`config.mk`:
```
export PLATFORM = ihp-sg13g2
export DESIGN_NAME = rf_write_arbiter
export DESIGN_NICKNAME = d
export VERILOG_FILES = /design/src/rtl/cpu_types_pkg.sv /design/src/rtl/rf_wb_fifo.sv /design/src/rtl/rf_write_arbiter.sv
export SDC_FILE = /design/constraint.sdc
export NUM_CORES = 1
export LEC_CHECK = 0
export BUFFER_PORTS_ARGS = -buffer_cell sg13g2_buf_2
export CORE_MARGIN = 20
export CORE_UTILIZATION = 40
export DETAILED_ROUTE_END_ITERATION = 10
export GPL_ROUTABILITY_DRIVEN = 1
export HOLD_SLACK_MARGIN = 0.12
export PLACE_DENSITY = 0.67
export SYNTH_ARGS = -nofsm -noshare
export SYNTH_HDL_FRONTEND = slang
export SYNTH_SLANG_ARGS = --single-unit
```
`constraint.sdc`:
```
create_clock -name CLK -period 1.65 [get_ports CLK]
set_clock_uncertainty 0.1 [all_clocks]
set_input_delay 0.0825 -clock CLK [delete_from_list [all_inputs] [get_ports CLK]]
set_output_delay 0.0825 -clock CLK [all_outputs]
set_load 0.02 [all_outputs]
```
`src/rtl/cpu_types_pkg.sv`:
```
// Shared CPU datapath types used by the writeback path and the write-port arbiter.
package cpu_types_pkg;

    typedef logic [31:0] word_t;
    typedef logic [4:0]  regbits_t;

    // Arbiter state: normal priority to the pipeline, or a forced slot for the B FIFO head.
    typedef enum logic {
        NORMAL  = 1'b0,
        FORCE_B = 1'b1
    } rfarb_state_t;

endpackage

```
`src/rtl/rf_wb_fifo.sv`:
```
// Circular FIFO of pending long-latency register writes. Every slot has a valid bit,
// so a younger pipeline write can squash a queued entry in place. Squashed slots still
// occupy the ring until they reach the head, where they are released without a write.
module rf_wb_fifo
    import cpu_types_pkg::*;
#(
    parameter int DEPTH = 2
) (
    input  logic                      CLK,
    input  logic                      nRST,
    input  logic                      push_en,
    input  logic [4:0]                push_sel,
    input  logic [31:0]               push_dat,
    input  logic                      pop,
    input  logic                      squash_en,
    input  logic [4:0]                squash_sel,
    input  logic [4:0]                chk_sel1,
    input  logic [4:0]                chk_sel2,
    output logic                      head_valid,
    output logic [4:0]                head_sel,
    output logic [31:0]               head_dat,
    output logic                      full,
    output logic [$clog2(DEPTH):0]    count,
    output logic [$clog2(DEPTH):0]    count_nxt,
    output logic                      hit1,
    output logic                      hit2
);

    localparam int PW = $clog2(DEPTH);
    localparam int CW = PW + 1;

    logic [PW-1:0]    rd_ptr_q, rd_ptr_d;
    logic [PW-1:0]    wr_ptr_q, wr_ptr_d;
    logic [CW-1:0]    used_q, used_d;
    logic [DEPTH-1:0] valid_q, valid_d;
    regbits_t         sel_q [DEPTH];
    regbits_t         sel_d [DEPTH];
    word_t            dat_q [DEPTH];
    word_t            dat_d [DEPTH];

    logic [PW-1:0]    head_idx;
    logic [CW-1:0]    head_off;
    logic [CW-1:0]    release_n;
    logic             do_pop;
    logic             store;
    logic [DEPTH-1:0] match1;
    logic [DEPTH-1:0] match2;

    // Locate the oldest still-valid entry among the occupied slots.
    always_comb begin
        head_valid = 1'b0;
        head_off   = '0;
        head_idx   = rd_ptr_q;
        for (int k = DEPTH - 1; k >= 0; k--) begin
            if ((CW'(k) < used_q) && valid_q[rd_ptr_q + PW'(k)]) begin
                head_valid = 1'b1;
                head_off   = CW'(k);
                head_idx   = rd_ptr_q + PW'(k);
            end
        end
    end

    assign head_sel = sel_q[head_idx];
    assign head_dat = dat_q[head_idx];
    assign full     = (used_q == CW'(DEPTH));
    assign do_pop   = pop && head_valid;
    // Writes to r0 are accepted by the handshake but never occupy a slot.
    assign store    = push_en && !full && (push_sel != 5'd0);

    // Per-entry compare ports for the hazard unit queries.
    generate
        for (genvar gi = 0; gi < DEPTH; gi++) begin : g_cmp
            assign match1[gi] = valid_q[gi] && (sel_q[gi] == chk_sel1);
            assign match2[gi] = valid_q[gi] && (sel_q[gi] == chk_sel2);
        end
    endgenerate

    assign hit1 = (chk_sel1 != 5'd0) && ((|match1) || (store && (push_sel == chk_sel1)));
    assign hit2 = (chk_sel2 != 5'd0) && ((|match2) || (store && (push_sel == chk_sel2)));

    // Next-state of the ring: squash, pop, release leading dead slots, then push.
    always_comb begin
        valid_d = valid_q;
        sel_d   = sel_q;
        dat_d   = dat_q;
        for (int i = 0; i < DEPTH; i++) begin
            if (squash_en && valid_q[i] && (sel_q[i] == squash_sel)) begin
                valid_d[i] = 1'b0;
            end
        end
        if (do_pop) begin
            valid_d[head_idx] = 1'b0;
        end
        if (store) begin
            valid_d[wr_ptr_q] = 1'b1;
            sel_d[wr_ptr_q]   = push_sel;
            dat_d[wr_ptr_q]   = push_dat;
        end
        // Slots ahead of the head are squashed; free them along with a popped head.
        if (do_pop) begin
            release_n = head_off + CW'(1);
        end else if (head_valid) begin
            release_n = head_off;
        end else begin
            release_n = used_q;
        end
        rd_ptr_d = rd_ptr_q + release_n[PW-1:0];
        wr_ptr_d = wr_ptr_q + PW'(store);
        used_d   = used_q - release_n + CW'(store);
    end

    // Live-entry counts now and after this cycle's updates.
    always_comb begin
        count     = '0;
        count_nxt = '0;
        for (int i = 0; i < DEPTH; i++) begin
            count     = count + CW'(valid_q[i]);
            count_nxt = count_nxt + CW'(valid_d[i]);
        end
    end

    // Control state; reset discards every pending entry.
    always_ff @(posedge CLK or negedge nRST) begin
        if (!nRST) begin
            rd_ptr_q <= '0;
            wr_ptr_q <= '0;
            used_q   <= '0;
            valid_q  <= '0;
        end else begin
            rd_ptr_q <= rd_ptr_d;
            wr_ptr_q <= wr_ptr_d;
            used_q   <= used_d;
            valid_q  <= valid_d;
        end
    end

    // Payload storage; contents are meaningless unless the valid bit is set.
    always_ff @(posedge CLK) begin
        sel_q <= sel_d;
        dat_q <= dat_d;
    end

endmodule

```
`src/rtl/rf_write_arbiter.sv`:
```
// Arbitrates the register file's single write port between pipeline writeback (A, always
// preferred) and queued long-latency results (B), forcing a one-cycle stall when the
// oldest B result has waited STARVE_LIMIT cycles.
module rf_write_arbiter
    import cpu_types_pkg::*;
#(
    parameter int DEPTH        = 2,
    parameter int STARVE_LIMIT = 4
) (
    input  logic                   CLK,
    input  logic                   nRST,
    input  logic                   a_wen,
    input  logic [4:0]             a_wsel,
    input  logic [31:0]            a_wdat,
    output logic                   a_stall,
    input  logic                   b_valid,
    input  logic [4:0]             b_wsel,
    input  logic [31:0]            b_wdat,
    output logic                   b_ready,
    output logic                   rf_wen,
    output logic [4:0]             rf_wsel,
    output logic [31:0]            rf_wdat,
    input  logic [4:0]             chk_sel1,
    input  logic [4:0]             chk_sel2,
    output logic                   pend1,
    output logic                   pend2,
    output logic [$clog2(DEPTH):0] b_count
);

    localparam int CW = $clog2(DEPTH) + 1;
    localparam int WW = $clog2(STARVE_LIMIT + 1);

    rfarb_state_t  state_q, state_d;
    logic [WW-1:0] wait_q, wait_d;

    logic          a_grant;
    logic          pop;
    logic          fifo_full;
    logic          head_valid;
    regbits_t      head_sel;
    word_t         head_dat;
    logic [CW-1:0] count_nxt;

    assign b_ready = !fifo_full;

    rf_wb_fifo #(
        .DEPTH(DEPTH)
    ) u_fifo (
        .CLK       (CLK),
        .nRST      (nRST),
        .push_en   (b_valid && b_ready),
        .push_sel  (b_wsel),
        .push_dat  (b_wdat),
        .pop       (pop),
        .squash_en (a_grant),
        .squash_sel(a_wsel),
        .chk_sel1  (chk_sel1),
        .chk_sel2  (chk_sel2),
        .head_valid(head_valid),
        .head_sel  (head_sel),
        .head_dat  (head_dat),
        .full      (fifo_full),
        .count     (b_count),
        .count_nxt (count_nxt),
        .hit1      (pend1),
        .hit2      (pend2)
    );

    // Grant mux and next state: A first, B in idle slots, forced B slot after starvation.
    always_comb begin
        state_d = state_q;
        a_grant = 1'b0;
        pop     = 1'b0;
        a_stall = 1'b0;
        rf_wen  = 1'b0;
        rf_wsel = '0;
        rf_wdat = '0;
        case (state_q)
            NORMAL: begin
                if (a_wen && (a_wsel != 5'd0)) begin
                    a_grant = 1'b1;
                    rf_wen  = 1'b1;
                    rf_wsel = a_wsel;
                    rf_wdat = a_wdat;
                end else if (head_valid) begin
                    pop     = 1'b1;
                    rf_wen  = 1'b1;
                    rf_wsel = head_sel;
                    rf_wdat = head_dat;
                end
                // Only force a slot if something will still be queued to use it.
                if ((wait_q == WW'(STARVE_LIMIT)) && !pop && (count_nxt != '0)) begin
                    state_d = FORCE_B;
                end
            end
            FORCE_B: begin
                a_stall = 1'b1;
                pop     = head_valid;
                rf_wen  = head_valid;
                rf_wsel = head_valid ? head_sel : 5'd0;
                rf_wdat = head_valid ? head_dat : 32'd0;
                state_d = NORMAL;
            end
            default: state_d = NORMAL;
        endcase
    end

    // Head wait counter: counts unserved cycles, saturating at the limit.
    always_comb begin
        if (pop || (b_count == '0) || (count_nxt == '0)) begin
            wait_d = '0;
        end else if (wait_q == WW'(STARVE_LIMIT)) begin
            wait_d = wait_q;
        end else begin
            wait_d = wait_q + WW'(1);
        end
    end

    // FSM and counter registers.
    always_ff @(posedge CLK or negedge nRST) begin
        if (!nRST) begin
            state_q <= NORMAL;
            wait_q  <= '0;
        end else begin
            state_q <= state_d;
            wait_q  <= wait_d;
        end
    end

endmodule

```
==> results of run 1 <==
[layout make-up]
cell class	count	area share
clock inverter	12	0.005190
tie	74	0.04268
clock buffer	17	0.05954
inverter	7	0.003172
sequential	84	0.3279
timing repair buffer	234	0.2363
multi-input combinational	320	0.3253
[per-stage QoR]
stage	setup slack [ns]	util	instances
after floorplan	0.3253	-	521
after global placement	0.1364	0.4982	655
after detailed placement	0.1044	0.4982	655
after CTS	0.0003068	0.5817	736
after global routing	-0.06023	0.6270	748
final	0.03904	0.6270	748
[power by group]
part / switching, µW / total (µW) / internal (µW)
Clock: 644 / 2120 / 1470
Sequential: 579 / 4740 / 4160
Combinational: 1640 / 3820 / 2180
Total: 2860 / 10700 / 7820
[state kept, by name, summed over array words and instances, names as in the netlist]
name	count
u_fifo.used_q	2
u_fifo.valid_q	2
u_fifo.sel_q	10
u_fifo.dat_q	64
u_fifo.rd_ptr_q	1
wait_q	3
state_q	1
u_fifo.wr_ptr_q	1
[metal layers]
metal,GRT usage,vias to the layer above
Metal1,-,2139
Metal2,0.1938,1880
Metal3,0.1132,160
Metal4,0.004688,4
Metal5,0,-
[final timing paths]
path | start | slack [ns] | to | depth (start not counted)
setup / recovery | u_fifo.valid_q[1] | 0.04 | wait_q[0] | 11
hold / removal | a_wsel[0] | 0.16 | u_fifo.valid_q[0] | 5
setup reg to reg | u_fifo.valid_q[1] | 0.04 | wait_q[0] | 11
hold reg to reg | u_fifo.wr_ptr_q | 0.20 | u_fifo.wr_ptr_q | 1
max in group asynchronous | nRST | 0.89 | u_fifo.rd_ptr_q | 3
min in group asynchronous | nRST | 0.23 | u_fifo.used_q[0] | 2
[cells by family (layout without fill, tap and decap cells)]
kind of cell,after synthesis,after routing
other,1,74
multiplexers,74,74
buffers and inverters,43,270
flip-flops,84,84
AO/OA/AOI/OAI,60,60
XOR/XNOR,45,45
AND/OR/NAND/NOR,141,141
[cell usage in the layout (no fill, tap or decap), types with 2 or more instances in the layout]
cell type      synthesis  final
or2_1                  2      2
o21ai_1                5      5
nor2b_1                6      6
a21oi_2                2      3
dfrbpq_2               0      6
nor4_2                 2      3
xnor2_1               12     12
nand2_2                0     67
nand2_1               87     20
a221oi_1               3      3
nand2b_1              10      9
buf_16                 0     16
a22oi_1               43     43
nand4_1                3      3
mux2_1                73     73
dfrbpq_1              84     78
inv_1                  7     18
buf_8                  0     40
xor2_1                33     33
a21oi_1                7      6
nand3_1                2      2
nor4_1                11     10
nor2_1                 8      8
buf_2                 11    115
buf_4                  4      7
tiehi                  1     74
dlygate4sd3_1          0     41
nand3b_1               3      3
nor3_1                 5      4
buf_1                 21     31
[worst max-delay path, cell delays in order, from the launching register on]
cell	delay (ns)
dfrbpq_2	0.22
or2_1	0.13
a22oi_1	0.12
nor4_2	0.19
buf_1	0.12
buf_1	0.07
buf_1	0.07
buf_1	0.07
nor2b_1	0.04
a221oi_1	0.16
buf_2	0.14
nor4_1	0.05
[Yosys cell counts]
| library cell | instances | area (µm²) |
|---|---|---|
| o21ai_1 | 5 | 45.36 |
| xnor2_1 | 12 | 174.2 |
| nor4_2 | 2 | 43.55 |
| xor2_1 | 33 | 479.0 |
| buf_1 | 21 | 152.4 |
| nor2_1 | 8 | 58.06 |
| a21oi_2 | 2 | 29.03 |
| nand4_1 | 3 | 32.66 |
| mux2_1 | 73 | 1325 |
| a221oi_1 | 3 | 43.55 |
| nor4_1 | 11 | 119.8 |
| a22oi_1 | 43 | 466.5 |
| nor3_1 | 5 | 45.36 |
| nand3_1 | 2 | 18.14 |
| nand3b_1 | 3 | 38.10 |
| nor2b_1 | 6 | 54.43 |
| buf_4 | 4 | 58.06 |
| dfrbpq_1 | 84 | 4115 |
| buf_2 | 11 | 99.79 |
| nand2_1 | 87 | 631.4 |
| and2_1 | 1 | 9.072 |
| mux2_2 | 1 | 19.96 |
| nand2b_1 | 10 | 90.72 |
| inv_1 | 7 | 38.10 |
| or2_1 | 2 | 18.14 |
| a21oi_1 | 7 | 63.50 |
| tiehi | 1 | 7.258 |
| and4_1 | 1 | 14.52 |
[what timing repair did]
item	in CTS	in global routing
setup buffers	10	14
hold endpoints to repair	82	0
resized for setup	29	121
pin swaps	2	12
hold buffers	42	0
setup endpoints to repair	39	43
==> flow_summary.json, run 1 <==
{
  "multi_input_area_um2": 4093,
  "fp.dieW_um": 184.0,
  "maxUsedRoutingLayer": "Metal5",
  "drc_errors": 0,
  "cts_root_buffer": "buf_8",
  "dp_hpwl_um": 14880,
  "grt_use_total": 0.07541,
  "muxShareOfSynthArea": 0.1622,
  "drt-vias-per-instance": 5.592,
  "clock_path_buffers": 2,
  "syn_area_per_cell_um2": 18.51,
  "row_count": 37,
  "die_y_um": 184.0,
  "fmax_mhz": 620.7,
  "crit_arrival_ns": 1.68,
  "grt_max_degree": 17,
  "fin_crit_ns": 1.611,
  "initial_core_util": 0.4131,
  "path_clk_slew_ns": 0.03,
  "startpoint_type": "register",
  "design.portCount": 132,
  "dr_wl_metal3_um": 8252,
  "synth_compound_area_frac": 0.07816,
  "syn_inst": 448,
  "worst_pin_slew_ns": 0.2634,
  "required_ns": 1.72,
  "synth_cell_types": 28,
  "power_density_nw_per_um2": 848.6,
  "gp_congestion": 0.5497,
  "ant_nets": 0,
  "design_area_um2": 12580,
  "violations": "max-fanout violations",
  "setup_viol": 0,
  "path_max_fanout": 6,
  "grt_setup_unrepaired": "true",
  "htreeDepth": 4,
  "register_area_um2": 4126,
  "ys_seq_elements": 84,
  "dieArea_um2": 33850,
  "n_antenna_cell": 0,
  "vias": 4183,
  "drv_cap": 0,
  "synth_warnings": 1,
  "final_nets": 826,
  "overflow": 0,
  "synth_simple_gate_area_frac": 0.1416,
  "synth_comb_area_leader": "multiplexers",
  "wl_metal4_um": 970,
  "cts_tree": "done",
  "hp-class": "primary input to register",
  "io_buffers": 131,
  "ys_seq_area_frac": 0.4964,
  "drt-metal2-wl_um": 11310,
  "critical_path_class": "register to register",
  "max_slew_margin": 0.8950,
  "fin_setup_tns_ns": 0,
  "drv_slew": 0,
  "drv_fanout": 1,
  "areaGrowthSynthToFinish_pct": 51.77,
  "cts-buffers-inserted": 17,
  "synth_xor_area_frac": 0.07879,
  "first_global_vias": 4214,
  "hold_viol_final": 0,
  "clock_latency_ns": 0.30,
  "routed_wl_um": 20550,
  "whs_ns": 0.1633,
  "critPathCaptureType": "register",
  "core-area_um2": 20070,
  "grt_pass1_wl_um": 28700,
  "p_leak_uw": 0.5942,
  "firstDrtPassIters": 5,
  "n_tap_cell": 0,
  "min_period_over_period": 0.9763,
  "ir_drop_uv": 7851,
  "clock_sink_count": 84,
  "antenna_found_initial": 0,
  "finalPower_uw": 10680,
  "wl_per_cell_um": 27.47,
  "status": "complete, but fails checks",
  "first_iter_violations": 261,
  "place_area_um2": 10000,
  "drive_gt1_frac": 0.3489,
  "filler_cell_count": 948,
  "syn_area_um2": 8292
}
Note: power is estimated with default switching activity, not from simulation.
==> run 2: changes to the inputs <==
- SETUP_SLACK_MARGIN: unset -> 0.4
==> run 2 against run 1 <==
Effect of this change:
- the run still ends with max-fanout violations unresolved
- via count is 0.38% higher
- setup slack worse by 0.037 ns
- non-clock buffer count is 34 higher
- utilization is 0.24 points higher
- critical path type unchanged
- register-to-register slack worse by 0.04 ns
- design area is 0.39% higher
==> flow_summary.json, run 2 (synthesis gave the netlist of run 1 again) <==
{
  "status": "complete, but fails checks",
  "violations": "max-fanout violations",
  "regToRegStartpoint": "u_fifo.rd_ptr_q",
  "final_nets": 860,
  "top_register": "u_fifo.dat_q",
  "initial_core_util": 0.4131,
  "routed_wl_um": 19800,
  "largest_registers": "u_fifo.dat_q (64), u_fifo.sel_q (10), wait_q (3)",
  "design.portCount": 132,
  "critical_path_class": "register to register",
  "layout_commonest_cell": "buf_2",
  "dr_wl_metal3_um": 7939,
  "drv_cap": 0,
  "whs_endpoint": "u_fifo.wr_ptr_q",
  "finalPower_uw": 10560,
  "setup_viol": 0,
  "power_density_nw_per_um2": 835.7,
  "grt_setup_unrepaired": "true",
  "multi_input_area_um2": 3914,
  "max_slew_margin": 0.8927,
  "dp_hpwl_um": 14740,
  "drt-metal2-wl_um": 11110,
  "cts_root_buffer": "buf_8",
  "cts-buffers-inserted": 17,
  "drc_errors": 0,
  "min_period_over_period": 0.9989,
  "hp-class": "primary input to register",
  "cts_tree": "done",
  "design_area_um2": 12630,
  "path_clk_slew_ns": 0.03,
  "clock_sink_count": 84,
  "firstDrtPassIters": 4,
  "filler_cell_count": 963,
  "rr_worst_depth": 14,
  "vias": 4199,
  "drive_gt1_frac": 0.2954,
  "rr_endpoint": "state_q",
  "ant_nets": 0,
  "drv_slew": 0,
  "path_max_fanout": 4,
  "dieArea_um2": 33850,
  "first_iter_violations": 193,
  "reg2reg_slack_ns": 0.002,
  "fmax_mhz": 606.7,
  "drt-vias-per-instance": 5.370,
  "hold_viol_final": 0,
  "fin_util": 0.6294,
  "die_y_um": 184.0,
  "io_buffers": 131,
  "clock_path_buffers": 2,
  "register_area_um2": 4137,
  "fp.dieW_um": 184.0,
  "fin_crit_ns": 1.648,
  "row_count": 37,
  "htreeDepth": 4,
  "crit_arrival_ns": 1.73,
  "grt_max_degree": 17,
  "wl_per_cell_um": 25.32,
  "antenna_found_initial": 0,
  "areaGrowthSynthToFinish_pct": 52.36,
  "gp_congestion": 0.5696,
  "drv_fanout": 1,
  "required_ns": 1.73,
  "place_area_um2": 10080,
  "fin_setup_tns_ns": 0,
  "critPathCaptureType": "register",
  "n_antenna_cell": 0,
  "hold_depth": 6,
  "clock_latency_ns": 0.29,
  "largest_reg_flops": 64,
  "worst_pin_slew_ns": 0.2690,
  "layout_common_cells": "buf_2, nand2_1, tiehi, mux2_1, dfrbpq_1",
  "ir_drop_uv": 57950,
  "worst_hold_startpoint": "b_valid",
  "p_leak_uw": 0.5850,
  "startpoint_type": "register",
  "grt_use_total": 0.07926,
  "wl_metal4_um": 747,
  "first_global_vias": 4453,
  "grt_pass1_wl_um": 30180,
  "overflow": 0,
  "postCtsHoldBufs": 40,
  "n_tap_cell": 0,
  "core-area_um2": 20070
}
==> run 2: changes by cell type in the layout (fill, tap and decap cells not counted), sizes merged <==
| cell | change |
|---|---|
| dlygate4sd3 | -1 |
| dlygate4sd2 | -1 |
| buf | +36 |
==> run 2: where the power goes <==
part | switching [µW] | internal [µW]
combinational | 1630 | 2150
sequential | 474 | 4170
clock | 654 | 1470
==> run 2: final cells by class <==
type,count,share of cell area
timing repair buffer,268,0.2528
multi-input combinational,320,0.3098
sequential,84,0.3274
clock inverter,12,0.005170
clock buffer,17,0.05931
tie,74,0.04251
inverter,7,0.003016
==> run 2: what timing repair did <==
| action | CTS | global route |
|---|---|---|
| endpoints found under the setup margin | 116 | 123 |
| hold endpoints to repair | 81 | 2 |
| setup buffers | 43 | 7 |
| pin swaps | 22 | 12 |
| resized for setup | 94 | 20 |
==> run 2: per-layer routing <==
layer,vias up,share of wire,global-route usage
Metal5,-,0,0
Metal4,0,0.038,0.005358
Metal3,101,0.40,0.1138
Metal2,1888,0.56,0.2100
Metal1,2210,-,-
==> run 2: worst max-delay path: stages, from the launching register on <==
cell	delay, ns
dfrbpq_2	0.20
buf_1	0.08
inv_1	0.05
a21oi_1	0.09
nor4_2	0.19
buf_1	0.11
buf_1	0.07
buf_1	0.06
buf_1	0.07
buf_1	0.07
nor2b_1	0.04
a221oi_1	0.15
buf_2	0.15
buf_1	0.08
nor2b_1	0.03
==> run 2: how the worst max path moves through the flow <==
stage | start | to | slack (ns)
after floorplan | u_fifo.used_q[0] | u_fifo.dat_q[56] | 0.35
after global placement | a_wsel[2] | rf_wsel[3] | 0.08
after detailed placement | a_wsel[2] | rf_wsel[3] | 0.03
after CTS | u_fifo.rd_ptr_q | rf_wdat[28] | 0.07
after global routing | u_fifo.used_q[1] | state_q | -0.1
final | u_fifo.rd_ptr_q | state_q | 0.002
==> run 2: through the flow <==
stage	hold slack, ns	instances	setup WS, ns
global placement	0.1637	663	0.07906
floorplan	0.07951	521	0.3524
CTS	-0.004699	775	0.06773
finish	0.06500	782	0.001781
detailed placement	0.1628	663	0.03482
global route	0.06181	782	-0.09564
==> run 3: changes to the inputs <==
==> constraint.sdc (replaced) <==
create_clock -name CLK -period 2 [get_ports CLK]
set_clock_uncertainty 0.1 [all_clocks]
set_input_delay 0.2 -clock CLK [delete_from_list [all_inputs] [get_ports CLK]]
set_output_delay 0.2 -clock CLK [all_outputs]
set_load 0.02 [all_outputs]
==> run 3 against run 2 <==
Effect of this change:
- the flow still finishes with violations (max-fanout violations)
- register-to-register slack improved by 0.44 ns
- via count fell by 0.64%
- sequential cell count did not move
- hold slack improved by 0.13 ns
- combinational power fell by 17%
- setup slack improved by 0.25 ns
- non-clock buffer count fell by 20
- clock power fell by 17%
- sequential share of layout area barely moved
- power fell by 17%
- global-route usage fell by 0.067 points
- utilization barely moved
==> flow_summary.json, run 3 (synthesis gave the netlist of run 1 again) <==
{
  "startpoint_type": "register",
  "layout_commonest_cell": "buf_2",
  "final_nets": 840,
  "drv_fanout": 1,
  "path_max_fanout": 7,
  "cts_root_buffer": "buf_8",
  "p_leak_uw": 0.5869,
  "routed_wl_um": 20570,
  "drt-vias-per-instance": 5.475,
  "antenna_found_initial": 0,
  "firstDrtPassIters": 6,
  "status": "complete, but fails checks",
  "critical_path_class": "register to output port",
  "cp.buffers_inverters": 5,
  "htreeDepth": 4,
  "seqPwrFrac": 0.443,
  "critPathCaptureType": "output port",
  "fin_crit_ns": 1.750,
  "intPower_uw": 6435,
  "dr_wl_metal3_um": 8270,
  "fin_setup_tns_ns": 0,
  "ir_drop_uv": 3922,
  "die_y_um": 184.0,
  "cts-buffers-inserted": 17,
  "clock_latency_ns": 0.30,
  "layout_common_cells": "buf_2, dfrbpq_1, tiehi, mux2_1, nand2_1",
  "crit_slowest_cell": "dfrbpq_2",
  "design.portCount": 132,
  "drc_errors": 0,
  "clock_sink_count": 84,
  "gp_congestion": 0.5556,
  "grt_setup_unrepaired": "true",
  "path_clk_slew_ns": 0.03,
  "power.switching_uw": 2340,
  "core-area_um2": 20070,
  "initial_core_util": 0.4131,
  "clock_path_buffers": 2,
  "drv_cap": 0,
  "drv_slew": 0,
  "n_tap_cell": 0,
  "fp.dieW_um": 184.0,
  "crit_arrival_ns": 1.45,
  "worst_pin_slew_ns": 0.2402,
  "pwr-share-comb": 0.357,
  "cts_tree": "done",
  "power_density_nw_per_um2": 695.1,
  "io_buffers": 131,
  "vias": 4172,
  "swShare": 0.2667,
  "dp_hpwl_um": 15210,
  "setup_viol": 0,
  "fmax_mhz": 571.4,
  "wl_metal4_um": 662,
  "largest_reg_flops": 64,
  "grt_max_degree": 17,
  "hp-class": "register to register",
  "n_antenna_cell": 0,
  "overflow": 0,
  "drive_gt1_frac": 0.3189,
  "required_ns": 1.70,
  "top_register": "u_fifo.dat_q",
  "violations": "max-fanout violations",
  "max_stage_delay_ns": 0.21,
  "min_period_over_period": 0.8751,
  "areaGrowthSynthToFinish_pct": 52.25,
  "wl_per_cell_um": 27.00,
  "row_count": 37,
  "crit_family": "buffers and inverters",
  "drt-metal2-wl_um": 11640,
  "grt_use_total": 0.07859,
  "clockPowerShare": 0.201,
  "grt_pass1_wl_um": 29740,
  "fin_util": 0.6289,
  "first_global_vias": 4335,
  "first_iter_violations": 204,
  "ant_nets": 0,
  "hold_viol_final": 0,
  "path_cells": "buf_8 -> nand2b_1 -> a21oi_2 -> nor4_2 -> buf_2 -> buf_16 -> buf_8 -> nand2_1 -> nand2_1 -> buf_2",
  "max_slew_margin": 0.9042,
  "dieArea_um2": 33850,
  "largest_registers": "u_fifo.dat_q (64), u_fifo.sel_q (10), wait_q (3)"
}
## run 3: cell count changes in the layout (fill, tap and decap cells not counted), moves of 2 or more
cell and change:
buf_2 -11, dfrbpq_1 +4, inv_2 +2, buf_4 -9, buf_1 -7, nand2_1 -29, dfrbpq_2 -4, nand2_2 +29
inv_1 -2, buf_8 +6
## run 3: cell type report
cell class / instances / area (µm²)
fillers: 975 / 7448
flip-flops and latches: 84 / 4130
multi-input cells: 320 / 4003
repair buffers: 248 / 3099
clock buffers: 17 / 749.3
tie cells: 74 / 537.1
clock inverters: 12 / 65.32
inverters: 7 / 41.73
## run 3: path summary, 6_finish.rpt
kind,start,to,slack [ns],cells after the start
min,u_fifo.wr_ptr_q,u_fifo.wr_ptr_q,0.20,1
max,u_fifo.valid_q[0],rf_wsel[2],0.25,10
min in group asynchronous,nRST,state_q,0.38,2
max in group asynchronous,nRST,u_fifo.wr_ptr_q,1.16,3
max reg2reg,u_fifo.rd_ptr_q,wait_q[0],0.44,10
min reg2reg,u_fifo.wr_ptr_q,u_fifo.wr_ptr_q,0.20,1
## run 3: timing repair
| action | in CTS | in global routing |
|---|---|---|
| setup buffers | 20 | 12 |
| pin swaps | 8 | 44 |
| hold buffers | 40 | 0 |
| endpoints found under the setup margin | 51 | 65 |
| resized for setup | 62 | 68 |
| hold endpoints to repair | 80 | 0 |
## run 3: metrics by stage
step	std cells	power [µW]	hold WS [ns]	cell area [µm²]	worst slack [ns]
finish	762	8776	0.1986	12620	0.2498
detailed placement	661	6234	0.1825	10070	0.1620
global placement	661	6165	0.1776	10070	0.2016
CTS	750	8360	0.1912	11990	0.2560
floorplan	521	5433	0.1637	8822	0.5825
global route	762	9177	0.2144	12620	0.1844
## run 3: layer usage
layer,GRT usage,part of all wire
Metal3,0.1138,0.40
Metal4,0.003616,0.032
Metal2,0.2087,0.57
Metal5,0,0
## run 3: power groups by stage
stage / sequential, µW / clock (µW) / combinational (µW)
6_report: 3880 / 1760 / 3130
5_1_grt: 3960 / 1860 / 3360
4_1_cts: 3870 / 1790 / 2700
3_5_place_dp: 3870 / 0 / 2360
3_3_place_gp: 3850 / 0 / 2310
2_1_floorplan: 3610 / 0 / 1820
